===== config.mk =====
export PLATFORM = ihp-sg13g2
export DESIGN_NAME = ex_wb_pipe_stage
export DESIGN_NICKNAME = d
export VERILOG_FILES = /design/src/rtl/pipe_pkg.sv /design/src/rtl/stage_skid_buf.sv /design/src/rtl/ex_wb_pipe_stage.sv
export SDC_FILE = /design/constraint.sdc
export NUM_CORES = 1
export LEC_CHECK = 0
export ABC_AREA = 1
export BUFFER_PORTS_ARGS = -buffer_cell sg13g2_buf_2
export CORE_MARGIN = 20
export CORE_UTILIZATION = 53
export CTS_BUF_LIST = sg13g2_buf_4
export DETAILED_ROUTE_END_ITERATION = 6
export PLACE_DENSITY = 0.93
export SYNTH_ARGS = -nofsm -noshare
export SYNTH_HDL_FRONTEND = slang
export SYNTH_SLANG_ARGS = --single-unit

===== constraint.sdc =====
create_clock -name Clk -period 1.1 [get_ports Clk]
set_clock_uncertainty 0.1 [all_clocks]
set_input_delay 0 -clock Clk [delete_from_list [all_inputs] [get_ports Clk]]
set_output_delay 0 -clock Clk [all_outputs]
set_load 0.03 [all_outputs]

===== src/rtl/pipe_pkg.sv =====
// Shared definitions for the EX->WB pipeline stage: state encoding, default widths
// and the writeback entry layout.
package pipe_pkg;

  localparam logic [1:0] ST_EMPTY = 2'd0;
  localparam logic [1:0] ST_FULL  = 2'd1;
  localparam logic [1:0] ST_SKID  = 2'd2;

  localparam int DEFAULT_DATA_W = 8;
  localparam int DEFAULT_RD_W   = 3;

  typedef enum logic [1:0] {
    S_EMPTY = ST_EMPTY,
    S_FULL  = ST_FULL,
    S_SKID  = ST_SKID
  } skid_state_e;

  typedef struct packed {
    logic                    reg_write;
    logic [DEFAULT_RD_W-1:0] rd;
    logic [DEFAULT_DATA_W-1:0] data;
  } wb_entry_t;

endpackage


===== src/rtl/stage_skid_buf.sv =====
// Generic 2-entry skid buffer with valid/ready handshake and synchronous flush.
// in_ready and out_valid decode from state only, so ready never ripples upstream.
module stage_skid_buf
  import pipe_pkg::*;
#(
  parameter int              W          = 8,
  parameter logic [W-1:0]    FLUSH_MASK = '0   // bits cleared in both entries on flush
) (
  input  logic         Clk,
  input  logic         Reset,
  input  logic         flush,
  input  logic         in_valid,
  output logic         in_ready,
  input  logic [W-1:0] in_data,
  output logic         out_valid,
  input  logic         out_ready,
  output logic [W-1:0] out_data
);

  skid_state_e  state;
  logic [W-1:0] main_q;
  logic [W-1:0] skid_q;
  logic         acc;
  logic         dep;

  assign in_ready  = (state != S_SKID);
  assign out_valid = (state != S_EMPTY);
  assign out_data  = main_q;
  assign acc       = in_valid & in_ready;
  assign dep       = out_valid & out_ready;

  // NOTE: both entries are plain registers with an async reset, so the out_* fields
  // read as zero straight after reset rather than as stale data.
  always_ff @(posedge Clk or negedge Reset) begin
    if (!Reset) begin
      state  <= S_EMPTY;
      main_q <= '0;
      skid_q <= '0;
    end else if (flush) begin
      state  <= S_EMPTY;
      main_q <= main_q & ~FLUSH_MASK;
      skid_q <= skid_q & ~FLUSH_MASK;
    end else begin
      unique case (state)
        S_EMPTY: begin
          if (acc) begin
            main_q <= in_data;
            state  <= S_FULL;
          end
        end
        S_FULL: begin
          if (acc && dep) begin
            main_q <= in_data;
          end else if (acc) begin
            skid_q <= in_data;
            state  <= S_SKID;
          end else if (dep) begin
            state  <= S_EMPTY;
          end
        end
        S_SKID: begin
          if (dep) begin
            main_q <= skid_q;
            state  <= S_FULL;
          end
        end
        default: state <= S_EMPTY;
      endcase
    end
  end

endmodule


===== src/rtl/ex_wb_pipe_stage.sv =====
// EX->WB pipeline stage: skid-buffered {reg_write, rd, data} plus forwarding compare.
// Optional stall counter built when STAGE_PERF_CNT_EN is defined.
module ex_wb_pipe_stage
  import pipe_pkg::*;
#(
  parameter int DATA_W       = DEFAULT_DATA_W,
  parameter int RD_W         = DEFAULT_RD_W,
  parameter int R0_HARDWIRED = 0
) (
  input  logic              Clk,
  input  logic              Reset,
  input  logic              flush,
  input  logic              in_valid,
  output logic              in_ready,
  input  logic              in_reg_write,
  input  logic [RD_W-1:0]   in_rd,
  input  logic [DATA_W-1:0] in_data,
  output logic              out_valid,
  input  logic              out_ready,
  output logic              out_reg_write,
  output logic [RD_W-1:0]   out_rd,
  output logic [DATA_W-1:0] out_data,
  input  logic [RD_W-1:0]   src_a,
  input  logic [RD_W-1:0]   src_b,
  output logic              fwd_a_hit,
  output logic              fwd_b_hit,
  output logic [DATA_W-1:0] fwd_data
`ifdef STAGE_PERF_CNT_EN
  ,
  output logic [15:0]       stall_cnt
`endif
);

  localparam int             ENT_W    = 1 + RD_W + DATA_W;
  localparam logic [ENT_W-1:0] RW_MASK = {1'b1, {(ENT_W-1){1'b0}}};
  localparam bit             R0_IS_HW = (R0_HARDWIRED != 0);

  logic [ENT_W-1:0]  in_ent;
  logic [ENT_W-1:0]  head_ent;
  logic              head_rw;
  logic              head_can_fwd;

  assign in_ent = {in_reg_write, in_rd, in_data};

  stage_skid_buf #(
    .W          (ENT_W),
    .FLUSH_MASK (RW_MASK)
  ) u_skid (
    .Clk       (Clk),
    .Reset     (Reset),
    .flush     (flush),
    .in_valid  (in_valid),
    .in_ready  (in_ready),
    .in_data   (in_ent),
    .out_valid (out_valid),
    .out_ready (out_ready),
    .out_data  (head_ent)
  );

  assign {head_rw, out_rd, out_data} = head_ent;
  assign out_reg_write = out_valid & head_rw;
  assign fwd_data      = out_data;

  // Only the head is compared; a younger skid entry holds in_ready low, which stalls EX.
  assign head_can_fwd = out_reg_write & ~(R0_IS_HW & (out_rd == '0));
  assign fwd_a_hit    = head_can_fwd & (out_rd == src_a);
  assign fwd_b_hit    = head_can_fwd & (out_rd == src_b);

`ifdef STAGE_PERF_CNT_EN
  // Saturating count of cycles WB refused a valid head; flush leaves it alone.
  always_ff @(posedge Clk or negedge Reset) begin
    if (!Reset) begin
      stall_cnt <= '0;
    end else if (out_valid && !out_ready && (stall_cnt != 16'hFFFF)) begin
      stall_cnt <= stall_cnt + 16'd1;
    end
  end
`endif

endmodule

==> results by group, run 1 <==
Cells and area
  • Layout area overhead: 28.54%
  • Fin cells: roughly 230
  • Share of cells above drive strength 1: 0.3504
  • Fillers: 174
  • Final nets: 257
  • Final Core Density: 0.7414
  • N_diodes: 0

Yosys
  • Post-Syn Instances: approximately 170
  • Post-Syn Nets: between 150 and 200
  • Part of the Yosys area used for sequential elements: 0.4972
  • Synthesized flop and latch total: 26
  • Syn avg cell area: ~15 sq um
  • YS warnings: 1
  • Post-synthesis cell type count: 17
  • Mapped Area: roughly 2600 sq um

Hold path
  • Hold path endpoint: u_skid.state[0]
  • Hold Path Origin: out_ready
  • Hold depth: 4
  • Tightest Hold Check Type: in -> reg

Die
  • Tap cells: 0
  • Die footprint: around 12000 sq um
  • Die width: between 100 and 150 um
  • I/O pin count: 47
  • Starting density of the core: 0.5768
  • Core area: between 4000 and 5000 sq um
  • Die height: between 100 and 150 um
  • Row count: 17

Worst setup path
  • Crit path max fanout: 6
  • Worst setup EP type: flip-flop
  • Critical path required time: 1.08 ns
  • Reg2reg setup slack: 0.03 ns
  • Crit path buf inv count: 2
  • Crit path max-delay cell type: dfrbpq_2
  • Terminus of the critical flop-to-flop path: u_skid.out_data[11]
  • Worst r2r path cells: 7
  • Critical path depth in cells: 7
  • Cell family with most CP delay: simple AND/OR/NAND/NOR gates
  • Arr. time, crit path: ~1.0 ns
  • Most used cell along the critical path: nand2_1
  • CP Cell Sequence: inv_2 -> nand2_2 -> buf_1 -> nand2_1 -> a21oi_2 -> nand3_1 -> nand2_1
  • Critical path's largest stage delay: around 0.24 ns
  • Reg2reg start: u_skid.state[0]
  • Setup crit start kind: flip-flop
  • CP Class: reg -> reg

Routing
  • DR iter-0 viols: 149
  • Via Count: 1407
  • Pre-antenna DRT Iters: 4
  • Average wire per standard cell: 25.85 um
  • # DRC: 0
  • DRT antenna net count: 0
  • DR vias/cell: about 6
  • Drt total wl: just over 6 mm

Power and ir drop
  • Maximum VDD drop: between 6 and 7 mV
  • NetSw: 665.4 uW
  • Total power: 2662 uW
  • Internal power: 1996 uW
  • Part of the power in registers: 0.622
  • Leakage: between 0.1 and 0.15 uW
  • Clock power share: 0.140
  • Comb pwr share: 0.238
  • Power Density: just over 800 nW/um^2
  • Switching share of power: 0.2500

CTS
  • Skew-Pair Late Insertion Delay: about 0.19 ns
  • Clock buffer depth: 2
  • H-tree depth: 2
  • Root buffer cell: buf_4
  • Clock transition at path regs: approximately 0.05 ns
  • CTS Buf Count: 5
  • TritonCTS clock tree: done
  • # clock sinks: 26

Placed design
  • Gp weighted congestion: between 0.5 and 0.6
  • Port Buffers: 46
  • Inst Count DP: between 200 and 250
  • DP Worst Slack: -0.1115 ns
  • Hpwl dp: around 4.0 mm

Timing
  • Slew HR: 0.9081
  • Final hold vios: 0
  • Final period utilization: 0.9706
  • Unrepaired setup endpoints after global routing: true
  • Setup ws final: roughly 0.032 ns
  • Final Max Tran Viols: 0
  • Fin crit period: around 1.1 ns
  • Count of final setup violators: 0
  • Slew @ Worst Pin: 0.2305 ns
  • Hold Worst Slack: roughly 0.028 ns
  • Pins over their fanout limit: 0
  • Highest clock rate: around 940 MHz

GRT
  • Vias in the first global route: between 1000 and 1500
  • Largest net degree at the start of global routing: 9
  • Initial antenna violation count: 0
  • First-pass GRT wire length: around 8.7 mm
  • GRT Total Usage: 0.06564
  • Total grt overflow: 0

Run status
  • Status: completed

Job
  • Max-cap viol count: 0
==> area by class of cell <==
class / instances / area, sq um / share of cell area
repair buffers: 79 / 829.2 / 0.2518
multi-input cells: 105 / 996.1 / 0.3025
flip-flops and latches: 26 / 1277 / 0.3879
inverters: 17 / 107.1 / 0.03251
clock inverters: 2 / 10.89 / 0.003306
clock buffers: 5 / 72.58 / 0.02204
==> metal layers <==
metal / GRT usage / vias up / routed length (um)
Metal5: 0 / - / 7
Metal4: 0.001589 / 2 / 357
Metal3: 0.08662 / 70 / 2326
Metal2: 0.1882 / 657 / 3356
Metal1: - / 678 / -
==> per-stage QoR <==
stage	TNS (ns)	cell area, sq um
floorplan	-0.02589	2562
global placement	0	2865
detailed placement	-0.4840	2872
CTS	0	3204
global route	-0.03701	3293
finish	0	3293
==> synthesized netlist by cell type <==
| library cell | instances | area share |
|---|---|---|
| nor3_2 | 1 | 0.0064 |
| nand2_1 | 26 | 0.074 |
| a21oi_1 | 13 | 0.046 |
| nand2b_1 | 1 | 0.0035 |
| inv_8 | 1 | 0.0071 |
| buf_2 | 1 | 0.0035 |
| buf_4 | 2 | 0.011 |
| nor2_1 | 12 | 0.034 |
| xor2_1 | 7 | 0.040 |
| nand3_1 | 6 | 0.021 |
| buf_8 | 2 | 0.018 |
| nand2_2 | 11 | 0.047 |
| o21ai_1 | 26 | 0.092 |
| inv_1 | 16 | 0.034 |
| nor4_1 | 2 | 0.0085 |
| dfrbpq_1 | 26 | 0.50 |
| buf_1 | 20 | 0.057 |
==> registers in the layout, summed over array words and instances (netlist names) <==
register and flops:
u_skid.state 2, u_skid.out_data 12, u_skid.skid_q 12
==> worst max path at each step <==
stage                     slack (ns)             from                   to
final                           0.03  u_skid.state[0]  u_skid.out_data[11]
after global routing           -0.02  u_skid.state[0]  u_skid.out_data[11]
after CTS                       0.02  u_skid.state[0]            fwd_b_hit
after detailed placement       -0.11  u_skid.state[1]   u_skid.out_data[1]
after global placement          0.07  u_skid.state[1]     u_skid.skid_q[8]
after floorplan                -0.01  u_skid.state[0]            fwd_a_hit
==> cell usage in the layout, fill, tap and decap left out, types with 2 or more instances in the layout <==
cell           instances
dfrbpq_1              24
nor2_1                12
buf_4                  8
inv_1                 17
dlygate4sd3_1         14
nand2_1               23
nand2_2               14
dfrbpq_2               2
a21oi_2                2
nor4_2                 2
a21oi_1               11
nand3_1                6
buf_2                 50
o21ai_1               26
buf_1                 11
xor2_1                 7
==> tightest hold or removal path, delay by kind of cell <==
kind                   cells  cell delay [ns]
buffers and inverters      1             0.08
XOR/XNOR                   1             0.10
AND/OR/NAND/NOR            1             0.05
AO/OA/AOI/OAI              1             0.06
==> power by group through the flow <==
stage	registers [uW]	logic (uW)	clock network (uW)
floorplan	1640	410	0
global placement	1660	547	0
detailed placement	1660	563	0
CTS	1650	602	369
global route	1670	680	402
finish	1660	634	371
==> what timing repair did <==
item | in CTS | in global routing
setup buffers | 1 | 5
gates resized for setup | 5 | 10
hold buffers | 14 | 0
setup endpoints to repair | 7 | 17
pin swaps | 1 | 3
hold endpoints to repair | 29 | 0
==> logic make-up (layout without fill, tap and decap cells) <==
group                  Yosys count  count (layout)  share of synthesized area
XOR/XNOR                         7               7                    0.03966
AO/OA/AOI/OAI                   39              39                     0.1381
flip-flops                      26              26                     0.4972
buffers and inverters           42             103                     0.1310
AND/OR/NAND/NOR                 59              59                     0.1941
(Power assumes the default switching activity.)
==> run 2, diff against run 1 <==
Settings changed: CORE_UTILIZATION 53 to 55, PLACE_DENSITY 0.93 to 0.95.
Clock period 1.1 ns to 1.4 ns, I/O delays scaled along.
==> results by group, run 2 (synthesized netlist as in run 1, its figures left out) <==
Run status
  • Status: completed

Hold path
  • Tightest Hold Check Type: in -> reg

Die
  • Starting density of the core: 0.5891
  • Die height: roughly 110 um
  • Die width: approximately 110 um
  • Row count: 17
  • Die footprint: approximately 12000 sq um
  • I/O pin count: 47
  • Core area: between 4000 and 5000 sq um
  • Tap cells: 0

Cells and area
  • Commonest cells after routing, fill and taps aside: buf_2, nand2_1, o21ai_1, dfrbpq_1, inv_1
  • Most common library cell in the layout ignoring fill and taps: buf_2
  • Final Core Density: 0.7259
  • N_diodes: 0
  • Layout area overhead: 23.23%
  • Fillers: 171
  • Fin cells: between 200 and 250
  • Final nets: between 200 and 300
  • Share of cells above drive strength 1: 0.2851

GRT
  • Largest net degree at the start of global routing: 9
  • Total grt overflow: 0
  • GR Util Metal3: 0.08908
  • First-pass GRT wire length: 8.503 mm
  • Metal4 Use GR: 0
  • Initial antenna violation count: 0
  • Busiest grt layer: Metal2
  • Vias in the first global route: about 1300
  • GRT Metal2 Usage: 0.1849
  • GRT Total Usage: 0.06525

Routing
  • Drt total wl: around 5.5 mm
  • Metal4 routed WL: 282 um
  • Wl on Metal2: approximately 3 mm
  • DRT antenna net count: 0
  • Via Count: between 1000 and 1500
  • Pre-antenna DRT Iters: 4
  • Average wire per standard cell: 24.03 um
  • DR iter-0 viols: 66
  • Metal3 wire len: 2.195 mm
  • # DRC: 0
  • DR vias/cell: about 6

Power and ir drop
  • Internal power: around 1600 uW
  • Part of the power in registers: 0.629
  • Leakage: 0.1030 uW
  • Switching share of power: 0.2449
  • Maximum VDD drop: a little over 10 mV
  • NetSw: around 500 uW
  • Power Density: 652.9 nW/um^2
  • Comb pwr share: 0.230
  • Clock power share: 0.141

CTS
  • TritonCTS clock tree: done
  • Setup Fix Bufs, Post-CTS: 0
  • Clock buffer depth: 2
  • H-tree depth: 2
  • CTS Buf Count: 5
  • Clock transition at path regs: roughly 0.050 ns
  • Skew-Pair Late Insertion Delay: approximately 0.19 ns
  • Gates resized, CTS repair: 0
  • Root buffer cell: buf_4
  • Hold buffers post-CTS: 14
  • # clock sinks: 26

Timing
  • Setup TNS: 0 ns
  • Count of final setup violators: 0
  • Slew HR: 0.9115
  • Highest clock rate: between 800 and 900 MHz
  • Final Max Tran Viols: 0
  • Final period utilization: 0.8615
  • Unrepaired setup endpoints after global routing: false
  • Fin crit period: approximately 1.2 ns
  • Pins over their fanout limit: 0
  • Final hold vios: 0
  • Slew @ Worst Pin: ~0.22 ns

Worst setup path
  • Critical path required time: 1.36 ns
  • Setup crit start kind: flip-flop
  • Arr. time, crit path: ~1.2 ns
  • Worst setup EP type: flip-flop
  • CP Class: reg -> reg
  • Crit path max fanout: 8

Job
  • Max-cap viol count: 0

Placed design
  • Gp weighted congestion: around 0.54
  • Port Buffers: between 40 and 50
  • Inst Count DP: 207
  • Hpwl dp: ~4 mm
[run 2: cell types whose count changed in the layout (fill, tap and decap cells not counted), moves of 3 or more]
cell and change:
nand2_1 +3, buf_4 -3, nand2_2 -3, buf_2 -3
[run 2: worst paths after layout]
check | startpoint | end | slack, ns | cells past startpoint
setup / recovery | u_skid.state[1] | u_skid.out_data[5] | 0.19 | 5
hold / removal | out_ready | u_skid.state[0] | 0.02 | 4
setup reg to reg | u_skid.state[1] | u_skid.out_data[5] | 0.19 | 5
hold reg to reg | u_skid.out_data[11] | u_skid.out_data[11] | 0.20 | 2
max in group asynchronous | Reset | u_skid.out_data[0] | 0.61 | 3
min in group asynchronous | Reset | u_skid.skid_q[4] | 0.30 | 2
[run 2: layout make-up]
type                       instances  area, sq um  area share
sequential                        26         1274      0.4034
multi-input combinational        105        952.6      0.3017
timing repair buffer              73        742.1      0.2351
inverter                          17        105.2     0.03333
clock buffer                       5        72.58     0.02299
clock inverter                     2        10.89    0.003448
[run 2: per-layer routing]
| metal | up-vias | share of wire |
|---|---|---|
| Metal5 | - | 0.0013 |
| Metal3 | 63 | 0.40 |
| Metal1 | 667 | - |
| Metal2 | 604 | 0.55 |
| Metal4 | 2 | 0.051 |
[run 2: worst max-delay path, cell delays in order, from the launching register on]
cell,delay (ns)
dfrbpq_1,0.27
nand2_1,0.12
a21oi_1,0.15
nand2_2,0.12
buf_1,0.16
o21ai_1,0.13
[run 2: stage by stage]
step                      power (uW)  worst slack, ns  hold WS, ns  cell area (sq um)
after floorplan                 1613           0.2871    -0.007329               2562
after global placement          1729           0.3067      0.07099               2845
after detailed placement        1754           0.2597      0.07813               2845
after CTS                       2062           0.2383     0.004247               3157
after global routing            2143          0.07038      0.03075               3157
final                           2061           0.1939      0.01620               3157
[run 2: power by group through the flow]
stage	registers, uW	logic (uW)	clock network [uW]
floorplan	1290	322	0
global placement	1300	427	0
detailed placement	1310	442	0
CTS	1300	470	295
global route	1310	511	321
finish	1300	474	291
==> run 3, diff against run 2 <==
Settings changed: ABC_AREA 1 to unset.
==> results by group, run 3 <==
Worst setup path
  • Reg2reg setup slack: around 0.07 ns
  • Critical Path Source: in_valid
  • Worst setup EP type: flip-flop
  • Arr. time, crit path: 1.34 ns
  • Crit path max fanout: 4
  • Setup crit start kind: primary input
  • CP Class: in -> reg
  • Critical path required time: 1.38 ns
  • Reg2reg start: u_skid.state[1]

Routing
  • Drt total wl: 4.914 mm
  • Average wire per standard cell: roughly 29 um
  • Wl on Metal2: about 2.9 mm
  • DRT antenna net count: 0
  • DR vias/cell: around 5.9
  • Metal4 routed WL: 112 um
  • Via Count: slightly above 1000
  • Top sig layer: Metal4
  • Metal3 wire len: about 1.9 mm
  • DR iter-0 viols: around 120
  • # DRC: 0
  • Pre-antenna DRT Iters: 4

CTS
  • Clock buffer depth: 2
  • TritonCTS clock tree: done
  • # clock sinks: 26
  • Root buffer cell: buf_4
  • Skew-Pair Late Insertion Delay: approximately 0.19 ns
  • H-tree depth: 2
  • Clock transition at path regs: approximately 0.05 ns
  • Gates resized, CTS repair: 0
  • CTS Buf Count: 5

Timing
  • Pins over their fanout limit: 0
  • Final hold vios: 0
  • Highest clock rate: about 740 MHz
  • Fin crit period: ~1.4 ns
  • Final period utilization: 0.9686
  • Slew HR: 0.9097
  • Count of final setup violators: 0
  • Slew @ Worst Pin: between 0.2 and 0.25 ns
  • Unrepaired setup endpoints after global routing: false
  • Final Max Tran Viols: 0
  • Setup TNS: 0 ns
  • Setup ws final: about 0.044 ns

Placed design
  • Port Buffers: between 40 and 50
  • Inst Count DP: roughly 150
  • Hpwl dp: 3.842 mm
  • Gp weighted congestion: between 0.5 and 0.6
  • DP Worst Slack: ~0.23 ns
  • Area post-placement: between 2000 and 3000 sq um

Cells and area
  • Fin cells: about 170
  • Flip-flop and latch area: roughly 1300 sq um
  • Most common library cell in the layout ignoring fill and taps: buf_2
  • N_diodes: 0
  • Commonest cells after routing, fill and taps aside: buf_2, mux2_1, dfrbpq_1
  • Final nets: about 200
  • Fillers: 164
  • Fin area: 3081 sq um
  • Layout area overhead: 26.06%
  • Share of cells above drive strength 1: 0.3372
  • Multi-input gate area: approximately 960 sq um
  • Final Core Density: 0.7690

GRT
  • Initial antenna violation count: 0
  • GRT Total Usage: 0.06319
  • Vias in the first global route: 1064
  • Total grt overflow: 0
  • Largest net degree at the start of global routing: 9
  • First-pass GRT wire length: 7.416 mm

Die
  • Die height: ~110 um
  • Tap cells: 0
  • Die width: between 100 and 150 um
  • Core area: roughly 4000 sq um
  • Starting density of the core: 0.6101
  • I/O pin count: 47
  • Die footprint: between 10000 and 15000 sq um
  • Row count: 16

Hold path
  • Hold Path Origin: in_reg_write
  • Tightest Hold Check Type: in -> reg

Yosys
  • Syn avg cell area: ~21 sq um
  • Mapped Area: ~2400 sq um
  • Post-Syn Instances: 115
  • Synth top area cells: dfrbpq_1, mux2_1, buf_1, xor2_1, buf_8
  • Prevailing post-synth register cell: dfrbpq_1
  • Synthesized flop and latch total: 26
  • Post-synthesis cell type count: 22
  • Part of the Yosys area used for sequential elements: 0.5212
  • Commonest cells in the netlist: mux2_1, dfrbpq_1, buf_1
  • Post-Syn Nets: roughly 140
  • Post-synth top area cell: dfrbpq_1
  • Most numerous cell in the Yosys netlist: mux2_1
  • Yosys top cell area share: 0.5212
  • YS warnings: 1

Run status
  • Status: completed

Power and ir drop
  • Internal power: 1553 uW
  • Clock power share: 0.144
  • Switching share of power: 0.2228
  • Maximum VDD drop: approximately 3.8 mV
  • Comb pwr share: 0.218
  • Power Density: around 650 nW/um^2
  • Leakage: ~0.082 uW
  • NetSw: around 450 uW
  • Part of the power in registers: 0.638

Job
  • Max-cap viol count: 0
-- run 3: cell count changes in the layout (fill, tap and decap cells not counted), sizes merged, moves of 9 or more --
cell and change:
nor2 -9, mux2 +35, a21oi -10, nand2 -35, o21ai -25, inv -15
-- run 3: worst paths after layout --
check | end | cells past startpoint
setup / recovery | u_skid.skid_q[11] | 7
hold / removal | u_skid.out_data[11] | 4
setup reg to reg | u_skid.skid_q[11] | 5
hold reg to reg | u_skid.skid_q[6] | 1
max in group asynchronous | u_skid.out_data[7] | 4
min in group asynchronous | u_skid.skid_q[0] | 2
-- run 3: critical path, cell delays in order --
cell           delay, ns
dlygate4sd3_1       0.34
buf_2               0.08
nor2b_2             0.14
nand3b_1            0.14
mux2_2              0.17
nor2b_1             0.09
dlygate4sd3_1       0.37
-- run 3: kinds of logic after synthesis --
logic type | synth area share
AND/OR/NAND/NOR | 0.07647
multiplexers | 0.2613
XOR/XNOR | 0.03564
buffers and inverters | 0.08612
flip-flops | 0.5212
AO/OA/AOI/OAI | 0.01929
-- run 3: what timing repair did --
item / 4_1_cts / 5_1_grt
hold buffers: 16 / 0
setup buffers: 0 / 1
endpoints found under the hold margin: 28 / 0
endpoints found under the setup margin: 0 / 1
-- run 3: metal layers --
layer,track usage,up-vias
Metal2,0.1828,480
Metal1,-,512
Metal5,0,-
Metal4,0,0
Metal3,0.08292,23
-- run 3: cell type report --
class / count / area share
flip-flops and latches: 26 / 0.4134
clock buffers: 5 / 0.02356
multi-input cells: 65 / 0.3115
clock inverters: 2 / 0.003534
repair buffers: 72 / 0.2444
inverters: 2 / 0.003534
-- run 3: through the flow --
step	hold slack (ns)	total power (uW)
final	0.01925	1999
after global routing	0.01050	2071
after CTS	0.007092	2010
after detailed placement	0.07117	1696
after global placement	0.05784	1668
after floorplan	-0.04728	1565
-- run 3: power by group through the flow --
stage               registers, uW  logic (uW)  clock network [uW]
finish                       1270         435                 289
global route                 1290         463                 323
CTS                          1270         438                 298
detailed placement           1280         411                   0
global placement             1280         392                   0
floorplan                    1260         307                   0
